[src/rtl/rand_draw_scheduler.sv]
// Shares one LFSR among NUM_REQ requesters: steps it, rejection-samples a digit 1..9
// from lfsr_out[6:3] and hands digit plus 3-bit setup index to a round-robin winner.
module rand_draw_scheduler #(
    parameter int NUM_REQ   = 3,
    parameter int STEP_CNT  = 8,
    parameter int MAX_RETRY = 15
) (
    input  logic               in_clka,
    input  logic               in_reset,
    input  logic [NUM_REQ-1:0] req_valid,
    input  logic [23:0]        lfsr_out,
    output logic               gen_rand_flag,
    output logic [NUM_REQ-1:0] rsp_valid,
    output logic [3:0]         rsp_digit,
    output logic [2:0]         rsp_setup,
    output logic               busy,
    output logic               retry_overflow
);

    localparam int IDX_W = (NUM_REQ > 1) ? $clog2(NUM_REQ) : 1;
    localparam logic [7:0] LAST_STEP = 8'(STEP_CNT - 1);
    localparam logic [7:0] RETRY_LIM = 8'(MAX_RETRY);
    localparam logic [NUM_REQ-1:0] ONE_HOT_0 = {{(NUM_REQ-1){1'b0}}, 1'b1};

    typedef enum logic [2:0] {
        S_IDLE,
        S_ADVANCE,
        S_SETTLE,
        S_CHECK,
        S_RESPOND
    } state_t;

    state_t           state;
    logic [IDX_W-1:0] rr_ptr;
    logic [IDX_W-1:0] grant_idx;
    logic [IDX_W-1:0] grant_next;
    logic             grant_found;
    logic [7:0]       step_cnt;
    logic [7:0]       retry_cnt;
    logic [3:0]       cand_digit;
    logic             cand_ok;
    logic             unused_lfsr_hi;

    // Only the low seven LFSR bits feed the draw; the rest are folded away.
    assign unused_lfsr_hi = ^lfsr_out[23:7];

    assign cand_digit = lfsr_out[6:3];
    assign cand_ok    = (cand_digit != 4'd0) && (cand_digit <= 4'd9);

    function automatic logic [IDX_W-1:0] wrap_idx(input logic [IDX_W-1:0] base, input int offset);
        return IDX_W'((int'(base) + offset) % NUM_REQ);
    endfunction

    // Rotating priority: scan starts just after the last winner and wraps.
    always_comb begin
        // NOTE: every always_comb output gets a default first so no path leaves it unassigned (no latch).
        grant_next  = rr_ptr;
        grant_found = 1'b0;
        for (int i = 1; i <= NUM_REQ; i++) begin
            if (!grant_found && req_valid[wrap_idx(rr_ptr, i)]) begin
                grant_next  = wrap_idx(rr_ptr, i);
                grant_found = 1'b1;
            end
        end
    end

    // NOTE: sequential state uses <= only, so every register sees pre-edge values of its neighbours.
    always_ff @(posedge in_clka) begin
        if (in_reset) begin
            state          <= S_IDLE;
            rr_ptr         <= IDX_W'(NUM_REQ - 1);
            grant_idx      <= '0;
            step_cnt       <= '0;
            retry_cnt      <= '0;
            gen_rand_flag  <= 1'b0;
            rsp_valid      <= '0;
            rsp_digit      <= '0;
            rsp_setup      <= '0;
            busy           <= 1'b0;
            retry_overflow <= 1'b0;
        end else begin
            rsp_valid <= '0;
            unique case (state)
                S_IDLE: begin
                    if (grant_found) begin
                        grant_idx     <= grant_next;
                        rr_ptr        <= grant_next;
                        retry_cnt     <= '0;
                        step_cnt      <= '0;
                        gen_rand_flag <= 1'b1;
                        busy          <= 1'b1;
                        state         <= S_ADVANCE;
                    end
                end
                S_ADVANCE: begin
                    if (step_cnt == LAST_STEP) begin
                        gen_rand_flag <= 1'b0;
                        state         <= S_SETTLE;
                    end else begin
                        step_cnt <= step_cnt + 8'd1;
                    end
                end
                S_SETTLE: begin
                    state <= S_CHECK;
                end
                S_CHECK: begin
                    if (cand_ok) begin
                        rsp_digit <= cand_digit;
                        rsp_setup <= lfsr_out[2:0];
                        rsp_valid <= ONE_HOT_0 << grant_idx;
                        state     <= S_RESPOND;
                    end else if (retry_cnt < RETRY_LIM) begin
                        retry_cnt     <= retry_cnt + 8'd1;
                        step_cnt      <= '0;
                        gen_rand_flag <= 1'b1;
                        state         <= S_ADVANCE;
                    end else begin
                        // Out of retries: fold the rejected value into 1..9 and flag it.
                        rsp_digit      <= (cand_digit % 4'd9) + 4'd1;
                        rsp_setup      <= lfsr_out[2:0];
                        rsp_valid      <= ONE_HOT_0 << grant_idx;
                        retry_overflow <= 1'b1;
                        state          <= S_RESPOND;
                    end
                end
                S_RESPOND: begin
                    busy  <= 1'b0;
                    state <= S_IDLE;
                end
                default: begin
                    gen_rand_flag <= 1'b0;
                    busy          <= 1'b0;
                    state         <= S_IDLE;
                end
            endcase
        end
    end

    assert property (@(posedge in_clka) disable iff (in_reset) $onehot0(rsp_valid));
    assert property (@(posedge in_clka) disable iff (in_reset) gen_rand_flag |-> busy);

endmodule

[config.mk]
export PLATFORM = asap7
export DESIGN_NAME = rand_draw_scheduler
export DESIGN_NICKNAME = d
export VERILOG_FILES = /design/src/rtl/rand_draw_scheduler.sv
export SDC_FILE = /design/constraint.sdc
export NUM_CORES = 1
export LEC_CHECK = 0
export BUFFER_PORTS_ARGS = -buffer_cell BUFx2_ASAP7_75t_R
export CORE_MARGIN = 1.2
export CORE_UTILIZATION = 35
export CORNER = BC
export DETAILED_ROUTE_END_ITERATION = 8
export GPL_ROUTABILITY_DRIVEN = 0
export PLACE_DENSITY_LB_ADDON = 0.1
export SETUP_SLACK_MARGIN = 15.0
export SLEW_MARGIN = 25
export SYNTH_ARGS = -nofsm -noshare
export SYNTH_HDL_FRONTEND = slang
export SYNTH_SLANG_ARGS = --single-unit
[constraint.sdc]
# times in ps, capacitances in fF
create_clock -name in_clka -period 210 [get_ports in_clka]
set_input_delay 10.5 -clock in_clka [delete_from_list [all_inputs] [get_ports in_clka]]
set_output_delay 10.5 -clock in_clka [all_outputs]
set_load 2 [all_outputs]
==> results.md, run 1 <==
* Status: finished, final reports clean
* Routed Antenna Nets at 0
* # diodes at 0
* Setup crit end kind: register
* HP Class: primary input to register
* Lkg Pwr at about 19 nW
* Slew Limit Fails at 0
* Hpwl dp at 332 um
* Worst setup margin at between 15 and 20 ps
* Cells after Synth at between 150 and 200
* Layout cell share with drive strength beyond 1 at approximately 41%
* GRT M3 Usage at 10.5%
* Maxcap violations at 0
* M4 Use GR at between 1.5 and 2%
* Clock root buffer: BUFx2
* R2R cell count at 7
* FMAX at approximately 5.2 GHz
* Tcrit/Tclk final at between 90% and 100%
* Post-place setup slack at 12.1 ps
* WL final at around 440 um
* Maximum buffer depth of the clock tree at 2
* CP Launch Type: register
* Pin count of the biggest net entering global routing at 16
* Critical path arrival at between 200 and 250 ps
* Port Buffer Count at 24
* PwrDens at around 16000 nW/um^2
* Commonest non-fill, non-tap cell in the layout: BUFx2
* Die ar. at approximately 110 sq um
* TNS Setup at 0 ps
* Most frequent cells in the layout: BUFx2, DFFHQNx1, INVx1, AND3x1
* Syn Std Cell Area at 24.0 sq um
* Critical Path Fanout Max at 5
* Worst Setup SP: state[1]
* M2 GRT Util at between 9 and 10%
* VDD IR-drop max at between 2 and 3 mV
* Reg2Reg Capture Point: retry_cnt[2]
* CP required at between 200 and 250 ps
* RSZ-0062 raised after global routing: yes
* Final Setup Violations at 0
* Clock Latency Late Sink at around 38 ps
* Post-route DRC at 0
* Final Hold Vio Count at 0
* Die span in y at between 10 and 15 um
* Worst path cell trace: AND3x4 -> BUFx6f -> NAND2x1 -> OA31x2 -> OR3x2 -> OR2x2 -> AND4x1
* M2 wire length at about 170 um
* # IOs at 42
* Average wire per standard cell at 1.51 um
* GR Overflow Total at 0
* M3 WL post-DR at ~220 um
* Routed via count at about 1700
* Die X at 10.7 um
* Layout area overhead at 22.3%
* CTS tree: built
* First-pass GRT wire length at slightly above 700 um
* WS Path Type: register to register
* Post-layout nets at roughly 260
* Reg2reg setup slack at 19 ps
* Post-synth cell types at 30
* TritonCTS Buffers at 5
* WL M4 at between 20 and 30 um
* Initial Util at between 30% and 40%
* DRT iter0 DRCs at 19
* Synthesized area per cell at 0.130 sq um
* Syn Nets at around 210
* Std-Cell Rows at 30
* Final min period at between 150 and 200 ps
* Total track usage at under 10%
* CTS clk-pin slew, worst paths at approximately 24 ps
* Synth warn at 1
* DR vias/cell at around 5.8
* Core Region at 66.5 sq um
* Asr flop ratio synth at 0%
* Critical-path top delay cell: DFFHQNx2
* Setup Skew at ~3.2 ps
* Hold Slack at ~1.6 ps
* H-tree Lvls at 2
* Main synth FF type: DFFHQNx1
* Grt peak-use layer: M3
* Sequential fraction of the synthesis area at a little over two fifths
* Clk sinks at 35
* DRT Pass-1 Iters at 3
* Number of global-route vias before repair at around 1700
* CP max stage delay at roughly 54 ps
* Reg-to-reg startpoint: state[1]
* #FFs+latches synth at 35
* Worst-margin pin slew at approximately 70 ps
* Rel. slew slack at 77.7%
* CP endpoint: retry_cnt[2]
-- critical path: cells and delay by family (launching register included) --
kind	cells	cell delay, ps
buffers and inverters	1	13
AOI/OAI and AO/OA	1	25
and+or+nand+nor	5	90
DFF	1	54
-- worst min path at each step --
stage | start | endpoint | slack [ps] | depth (start not counted)
3_3_place_gp | in_reset | retry_overflow | 26 | 2
6_report | req_valid[0] | rr_ptr[0] | 2 | 3
3_5_place_dp | in_reset | retry_overflow | 26 | 2
4_1_cts | req_valid[0] | rr_ptr[0] | 1 | 3
5_1_grt | req_valid[0] | rr_ptr[0] | 0.7 | 3
2_1_floorplan | lfsr_out[4] | rsp_digit[1] | 22 | 1
-- what timing repair did --
| action | CTS | global route |
|---|---|---|
| setup buffers | 3 | 1 |
| hold endpoints to repair | 6 | 0 |
| resized for setup | 0 | 2 |
| hold buffers | 4 | 0 |
| endpoints found under the setup margin | 2 | 5 |
| pin swaps | 1 | 2 |
-- area by class of cell --
cell class / count / area (sq um)
tap: 60 / 1.75
fill: 383 / 37.1
timing repair buffer: 42 / 3.44
multi-input combinational: 116 / 12.0
clock buffer: 8 / 0.744
sequential: 35 / 10.2
inverter: 27 / 1.20
-- routing by layer --
layer,share of wire (%),vias up
M7,0,-
M6,0,0
M5,3.9,0
M4,6.0,23
M3,51,72
M2,39,883
M1,-,697
-- per-stage QoR --
stage	total power, W	utilization, %	instances	cell area (sq um)
2_1_floorplan	0.000308	-	185	24.1
3_5_place_dp	0.000322	41.9	272	27.9
6_report	0.000474	44.2	288	29.4
4_1_cts	0.000477	43.9	287	29.2
3_3_place_gp	0.000321	41.9	272	27.9
5_1_grt	0.000487	44.2	288	29.4
-- power breakdown --
group / leakage [nW] / internal (W) / total, W / switching [W]
registers: 5.80 / 0.000255 / 0.000259 / 0.00000400
logic: 12.9 / 0.0000280 / 0.0000558 / 0.0000278
clock network: 0.533 / 0.0000762 / 0.000159 / 0.0000832
total: 19.2 / 0.000359 / 0.000474 / 0.000115
-- cell families (layout without fill, tap and decap cells) --
family / after synthesis / in the layout / synth area share, %
AND/OR/NAND/NOR: 76 / 76 / 29.9
flip-flops: 35 / 35 / 42.4
AO/OA/AOI/OAI: 34 / 34 / 15.8
buffers and inverters: 34 / 77 / 7.76
XOR/XNOR: 5 / 5 / 3.52
adder cells (fa/ha/maj): 1 / 1 / 0.546
-- flip-flops by register name, indices dropped and copies added (netlist names) --
register,count
retry_cnt,8
step_cnt,8
rsp_digit,4
rsp_setup,3
rsp_valid,3
state,3
rr_ptr,2
busy,1
gen_rand_flag,1
grant_idx,1
retry_overflow,1
-- synthesized netlist by cell type (5+ instances only) --
| cell | n | area share (%) |
|---|---|---|
| AND2x2 | 9 | 3.3 |
| AND3x1 | 15 | 5.5 |
| AND4x1 | 6 | 2.5 |
| AO21x1 | 8 | 2.9 |
| DFFHQNx1 | 35 | 42 |
| INVx1 | 27 | 4.9 |
| NAND2x1 | 12 | 4.4 |
| NOR2x1 | 9 | 3.3 |
| OA211x2 | 9 | 4.4 |
| OA21x2 | 6 | 2.5 |
| OAI21x1 | 5 | 2.4 |
| OR2x2 | 8 | 2.9 |
| OR3x1 | 5 | 1.8 |
| OR4x1 | 6 | 2.5 |
(Power assumes the default switching activity.)
==> run 2: changes to the inputs <==
--- a/config.mk
+++ b/config.mk
@@ -13,3 +13,3 @@
 export GPL_ROUTABILITY_DRIVEN = 0
-export PLACE_DENSITY_LB_ADDON = 0.1
+export PLACE_DENSITY = 0.69
 export SETUP_SLACK_MARGIN = 15.0
--- a/constraint.sdc
+++ b/constraint.sdc
@@ -4,2 +4,2 @@
 set_output_delay 10.5 -clock in_clka [all_outputs]
-set_load 2 [all_outputs]
+set_load 0.5 [all_outputs]
==> run 2 against run 1 <==
Effect of this change: flip-flop and latch count unchanged; highest routed layer unchanged; count of clock-buffer cells in the layout decreased by 2; critical path type unchanged; final cell count increased by 2.8%; clock power decreased by 18%; total power decreased by 6.5%; wire length decreased by 9.2%; sequential power about the same.
==> results.md, run 2 (same netlist as run 1, synthesis figures left out) <==
* Die span in y at 10.7 um (unchanged)
* Routed via count at 1675 (unchanged)
* Switching pwr at 0.000117 W (+1.9%)
* RSZ-0062 raised after global routing: yes
* DRT iter0 DRCs at 31 (+12)
* CTS tree: built
* Lkg Pwr at 19.8 nW (+3.1%)
* Clock root buffer: BUFx2
* Total design power at 0.000444 W (-6.5%)
* Number of global-route vias before repair at 1599 (-5.8%)
* Final Hold Vio Count at 0 (unchanged)
* GR Overflow Total at 0 (unchanged)
* Reg power frac at 58.4% (+3.8 points)
* # IOs at 42 (unchanged)
* WL final at 395 um (-9.2%)
* Sw Ratio at 26.4% (+2.2 points)
* Port Buffer Count at 24 (unchanged)
* # diodes at 0 (unchanged)
* Cell Area, Placed at 27.9 sq um (+0.10%)
* Commonest non-fill, non-tap cell in the layout: BUFx2
* Critical path arrival at 222 ps (+2 ps)
* Clk sinks at 35 (unchanged)
* Largest registers: retry_cnt (8), step_cnt (8), rsp_digit (4)
* Pint at 0.000326 W (-9.2%)
* Tcrit/Tclk final at 90.4% (-0.48 points)
* Rel. slew slack at 78.0% (+0.33 points)
* Clk pwr share at 29.2% (-4.4 points)
* Std-Cell Rows at 30 (unchanged)
* Hold Slack at 4.63 ps (+2.99 ps)
* Die X at 10.7 um (unchanged)
* CTS clk-pin slew, worst paths at 25 ps (about the same)
* Critical Path Fanout Max at 4 (-1)
* Post-route DRC at 0 (unchanged)
* Hpwl dp at 295 um (-11%)
* Hold path start: req_valid[1]
* VDD IR-drop max at 2.30 mV (-18%)
* Maxcap violations at 0 (unchanged)
* Status: finished, final reports clean
* DR vias/cell at 5.66 (-2.7%)
* Hold path depth at 4 (+1)
* First-pass GRT wire length at 662 um (-8.2%)
* Core Region at 66.5 sq um (unchanged)
* Worst-margin pin slew at 70.4 ps (-1.07 ps)
* FMAX at 5.26 GHz (+0.53%)
* R2R cell count at 6 (-1)
* TritonCTS Buffers at 5 (unchanged)
* Routed Antenna Nets at 0 (unchanged)
* Layout area overhead at 23.7%
* Total track usage at 4.47% (-0.47 points)
* Reg2reg setup slack at 20 ps (about the same)
* DRT Pass-1 Iters at 4 (+1)
* Final Setup Violations at 0 (unchanged)
* Setup crit end kind: register
* Slew Limit Fails at 0 (unchanged)
* HP Class: primary input to register
* Reg-to-reg startpoint: retry_cnt[2]
* Clock Latency Late Sink at 38 ps (about the same)
* Most frequent cells in the layout: BUFx2, DFFHQNx1, INVx1, BUFx3, AND3x1
* H-tree Lvls at 2 (unchanged)
* Pin count of the biggest net entering global routing at 16 (unchanged)
* CP required at 242 ps (+3 ps)
* Final min period at 190 ps (-1.00 ps)
* CP Launch Type: register
* WS Path Type: register to register
* Average wire per standard cell at 1.33 um (-12%)
* Design Area, Final at 29.7 sq um (+1.2%)
* Setup Skew at 3.64 ps (+0.393 ps)
* TNS Setup at 0 ps (unchanged)
* Hold EP: rr_ptr[0]
* Combinational share of power at 12.4% (+0.6 points)
* PwrDens at 14900 nW/um^2 (-7.6%)
* Maximum buffer depth of the clock tree at 2 (unchanged)
* Die ar. at 114 sq um (unchanged)
* Initial Util at 36.2% (unchanged)
* Reg2Reg Capture Point: retry_cnt[2]
* Post-layout nets at 264 (+3.1%)
* Layout cell share with drive strength beyond 1 at 42.4% (+1.6 points)
==> run 2: cell count changes in the layout (fill, tap and decap cells not counted), sizes merged <==
cell | before | now
BUF | 50 | 56
INV | 27 | 29
==> run 2: final cells by class <==
type,instances,area (sq um)
repair buffers,50,4.01
clock inverters,2,0.146
multi-input cells,116,12.0
well taps,60,1.75
flip-flops and latches,35,10.2
clock buffers,6,0.437
fillers,347,36.7
inverters,27,1.20
==> run 2: per-stage QoR <==
step | utilization [%] | cells | setup WS, ps
floorplan | - | 185 | 13.5
global placement | 42.0 | 273 | 10.8
detailed placement | 42.0 | 273 | 11.4
CTS | 43.9 | 290 | 13.3
global route | 44.7 | 296 | 12.3
finish | 44.7 | 296 | 20.1
==> run 2: worst max path at each step <==
stage,start,to,slack [ps],cells past startpoint
2_1_floorplan,retry_cnt[6],step_cnt[7],14,7
3_3_place_gp,state[2],step_cnt[2],11,6
3_5_place_dp,state[2],step_cnt[2],11,6
4_1_cts,retry_cnt[1],retry_cnt[2],13,6
5_1_grt,retry_cnt[2],retry_cnt[2],12,6
6_report,retry_cnt[2],retry_cnt[2],20,6
==> run 2: per-layer routing <==
layer	part of all wire, %	vias to the layer above	global-route usage (%)	wire [um]
M5	5.1	0	2.27	20
M1	-	712	-	-
M4	7.3	21	1.47	29
M3	46	58	8.41	181
M6	0	0	0	0
M2	42	884	9.75	164
M7	0	-	0	0
==> run 2: power by group through the flow <==
stage                     Combinational (W)  Clock (W)  Sequential [W]
after detailed placement          0.0000510          0        0.000269
after CTS                         0.0000550   0.000131        0.000259
after global placement            0.0000507          0        0.000269
after floorplan                   0.0000371          0        0.000270
final                             0.0000550   0.000130        0.000259
after global routing              0.0000581   0.000139        0.000260
==> run 2: critical path, stage by stage (launching register included) <==
cell and delay (ps):
DFFHQNx1 45, OR4x1 32, NAND2x1 19, OA31x2 31, OR3x2 17, OR2x2 16
AND4x1 23
==> run 2: timing repair <==
action | 4_1_cts | 5_1_grt
pin swaps | 3 | 1
setup endpoints to repair | 4 | 11
hold endpoints to repair | 6 | 0
gates cloned | 0 | 0
hold buffers | 5 | 0
setup buffers | 4 | 6
gates resized for setup | 1 | 0
==> run 3: changes to the inputs <==
clock period = 175 ps   (was 210 ps; I/O delays follow)
==> run 3 against run 2 <==
Effect of this change: the flow now finishes with violations (negative setup slack); via count grew 4.0%; combinational power increased by 37%; first-iteration DRC count shrank 32%; non-clock buffer count rose by 24; utilization rose by 5.1 points; clock skew rose by 0.18 ps; clock power is 47% higher; wire length rose by 4.3%; critical path depth did not move.
==> results.md, run 3 (same netlist as run 1, synthesis figures left out) <==
* Status: complete, but fails checks
* Failing checks: negative setup slack
* FMAX at 5.37 GHz (+2.1%)
* Worst path cell trace: AND4x1 -> NAND2x1 -> OA21x2 -> OR4x1 -> XOR2x2 -> AND2x4
* Pin count of the biggest net entering global routing at 16 (unchanged)
* Die X at 10.7 um (unchanged)
* DRT Pass-1 Iters at 2 (-2)
* Core Region at 66.5 sq um (unchanged)
* Commonest non-fill, non-tap cell in the layout: BUFx2
* Die ar. at 114 sq um (unchanged)
* Final Hold Vio Count at 0 (unchanged)
* PwrDens at 17400 nW/um^2 (+17%)
* Critical-path top delay cell: DFFHQNx1
* Clock root buffer: BUFx2
* Maxcap violations at 0 (unchanged)
* Total track usage at 4.78% (+0.31 points)
* Clock Latency Late Sink at 38 ps (about the same)
* Cell Area, Placed at 30.2 sq um (+8.4%)
* Final Setup Violations at 15 (+15)
* Final min period at 186 ps (-3.89 ps)
* Post-route DRC at 0 (unchanged)
* WL final at 412 um (+4.3%)
* Hpwl dp at 316 um (+7.0%)
* Flip-flop and latch area at 10.2 sq um (-0.14%)
* Most frequent cells in the layout: BUFx2, BUFx3, DFFHQNx1, INVx1, AND3x1
* WS Path Type: register to register
* Layout area overhead at 37.7%
* Filler Cell Count at 344 (-0.86%)
* Slew Limit Fails at 0 (unchanged)
* VDD IR-drop max at 3.93 mV (+71%)
* DRT iter0 DRCs at 21 (-32%)
* Maximum buffer depth of the clock tree at 2 (unchanged)
* Die span in y at 10.7 um (unchanged)
* Count of non-filler cells in the finished layout at 320 (+8.1%)
* CTS tree: built
* Lkg Pwr at 24.9 nW (+26%)
* Worst setup margin at -11.1 ps (-31.1 ps)
* Area of the multi-input gates at 12.6 sq um (+4.9%)
* Hold Slack at 2.91 ps (-1.72 ps)
* Clk sinks at 35 (unchanged)
* CP max stage delay at 42 ps (-3 ps)
* # diodes at 0 (unchanged)
* Critical path arrival at 216 ps (-6 ps)
* Routed via count at 1742 (+4.0%)
* Largest registers: retry_cnt (8), step_cnt (8), rsp_digit (4)
* CP required at 205 ps (-37 ps)
* Post-place setup slack at -11.9 ps (-23.3 ps)
* Design Area, Final at 33.1 sq um (+11%)
* Initial Util at 36.2% (unchanged)
* Number of global-route vias before repair at 1718 (+7.4%)
* TritonCTS Buffers at 5 (unchanged)
* Setup Skew at 3.82 ps (+0.183 ps)
* Port Buffer Count at 24 (unchanged)
* DR vias/cell at 5.44 (-3.8%)
* Critical Path Fanout Max at 4 (unchanged)
* GR Overflow Total at 0 (unchanged)
* Worst-margin pin slew at 77.4 ps (+7.00 ps)
* Setup crit end kind: register
* First-pass GRT wire length at 709 um (+7.1%)
* Cell count after placement at 297 (+8.8%)
* RSZ-0062 raised after global routing: yes
* Rel. slew slack at 75.8% (-2.2 points)
* CP Launch Type: register
* HP Class: primary input to register
* # IOs at 42 (unchanged)
* Layout cell share with drive strength beyond 1 at 49.6% (+7.2 points)
* Tcrit/Tclk final at 106% (+16 points)
* CTS clk-pin slew, worst paths at 24 ps (about the same)
* Average wire per standard cell at 1.29 um (-3.5%)
* Routed Antenna Nets at 0 (unchanged)
* H-tree Lvls at 2 (unchanged)
* Post-layout nets at 288 (+9.1%)
* Std-Cell Rows at 30 (unchanged)
-- run 3: cell types whose count changed in the layout (fill, tap and decap cells not counted), moves of 2 or more --
cell     change
BUFx3       +15
NAND2x2      +2
NAND2x1      -2
AND2x4       +2
BUFx6f       +8
AND3x4       +3
AND3x1       -3
AND2x2       -2
-- run 3: through the flow --
step | utilization, % | setup TNS (ps) | total power (W)
floorplan | - | -113 | 0.000370
global placement | 45.5 | -104 | 0.000391
detailed placement | 45.5 | -134 | 0.000391
CTS | 48.0 | -62.0 | 0.000577
global route | 49.8 | -174 | 0.000592
finish | 49.8 | -73.2 | 0.000577
-- run 3: critical path, delay by kind of cell (launching register included) --
kind / cells / cell delay, ps
simple gates: 4 / 84
flops: 1 / 42
compound gates: 1 / 24
xor+xnor: 1 / 27
-- run 3: power by group --
group	switching (W)	internal (W)	leakage, nW
clock	0.0000996	0.0000914	0.533
sequential	0.00000492	0.000306	5.76
combinational	0.0000349	0.0000403	18.6
-- run 3: area by class of cell --
type	count	share of cell area, %
Multi-Input combinational cell	116	37.9
Sequential cell	35	30.9
Timing Repair Buffer	74	19.9
Tap cell	60	5.28
Inverter	27	3.74
Clock buffer	8	2.25
-- run 3: worst paths after layout --
kind	start	endpoint	slack, ps	cells past startpoint
setup / recovery	retry_cnt[6]	step_cnt[7]	-11	6
hold reg to reg	retry_overflow	retry_overflow	37	1
hold / removal	req_valid[1]	rr_ptr[0]	3	4
setup reg to reg	retry_cnt[6]	step_cnt[7]	-11	6
-- run 3: metal layers --
| layer | track usage (%) | vias up | wire length, um |
|---|---|---|---|
| M1 | - | 761 | - |
| M7 | 0 | - | 0 |
| M4 | 2.26 | 20 | 28 |
| M2 | 10.7 | 903 | 174 |
| M3 | 8.68 | 58 | 193 |
| M5 | 1.86 | 0 | 16 |
| M6 | 0 | 0 | 0 |
-- run 3: what timing repair did --
action | in CTS | in global routing
hold buffers | 5 | 0
resized for setup | 8 | 10
setup buffers | 3 | 6
hold endpoints to repair | 6 | 0
cloned | 0 | 1
endpoints found under the setup margin | 25 | 27
pin swaps | 13 | 17
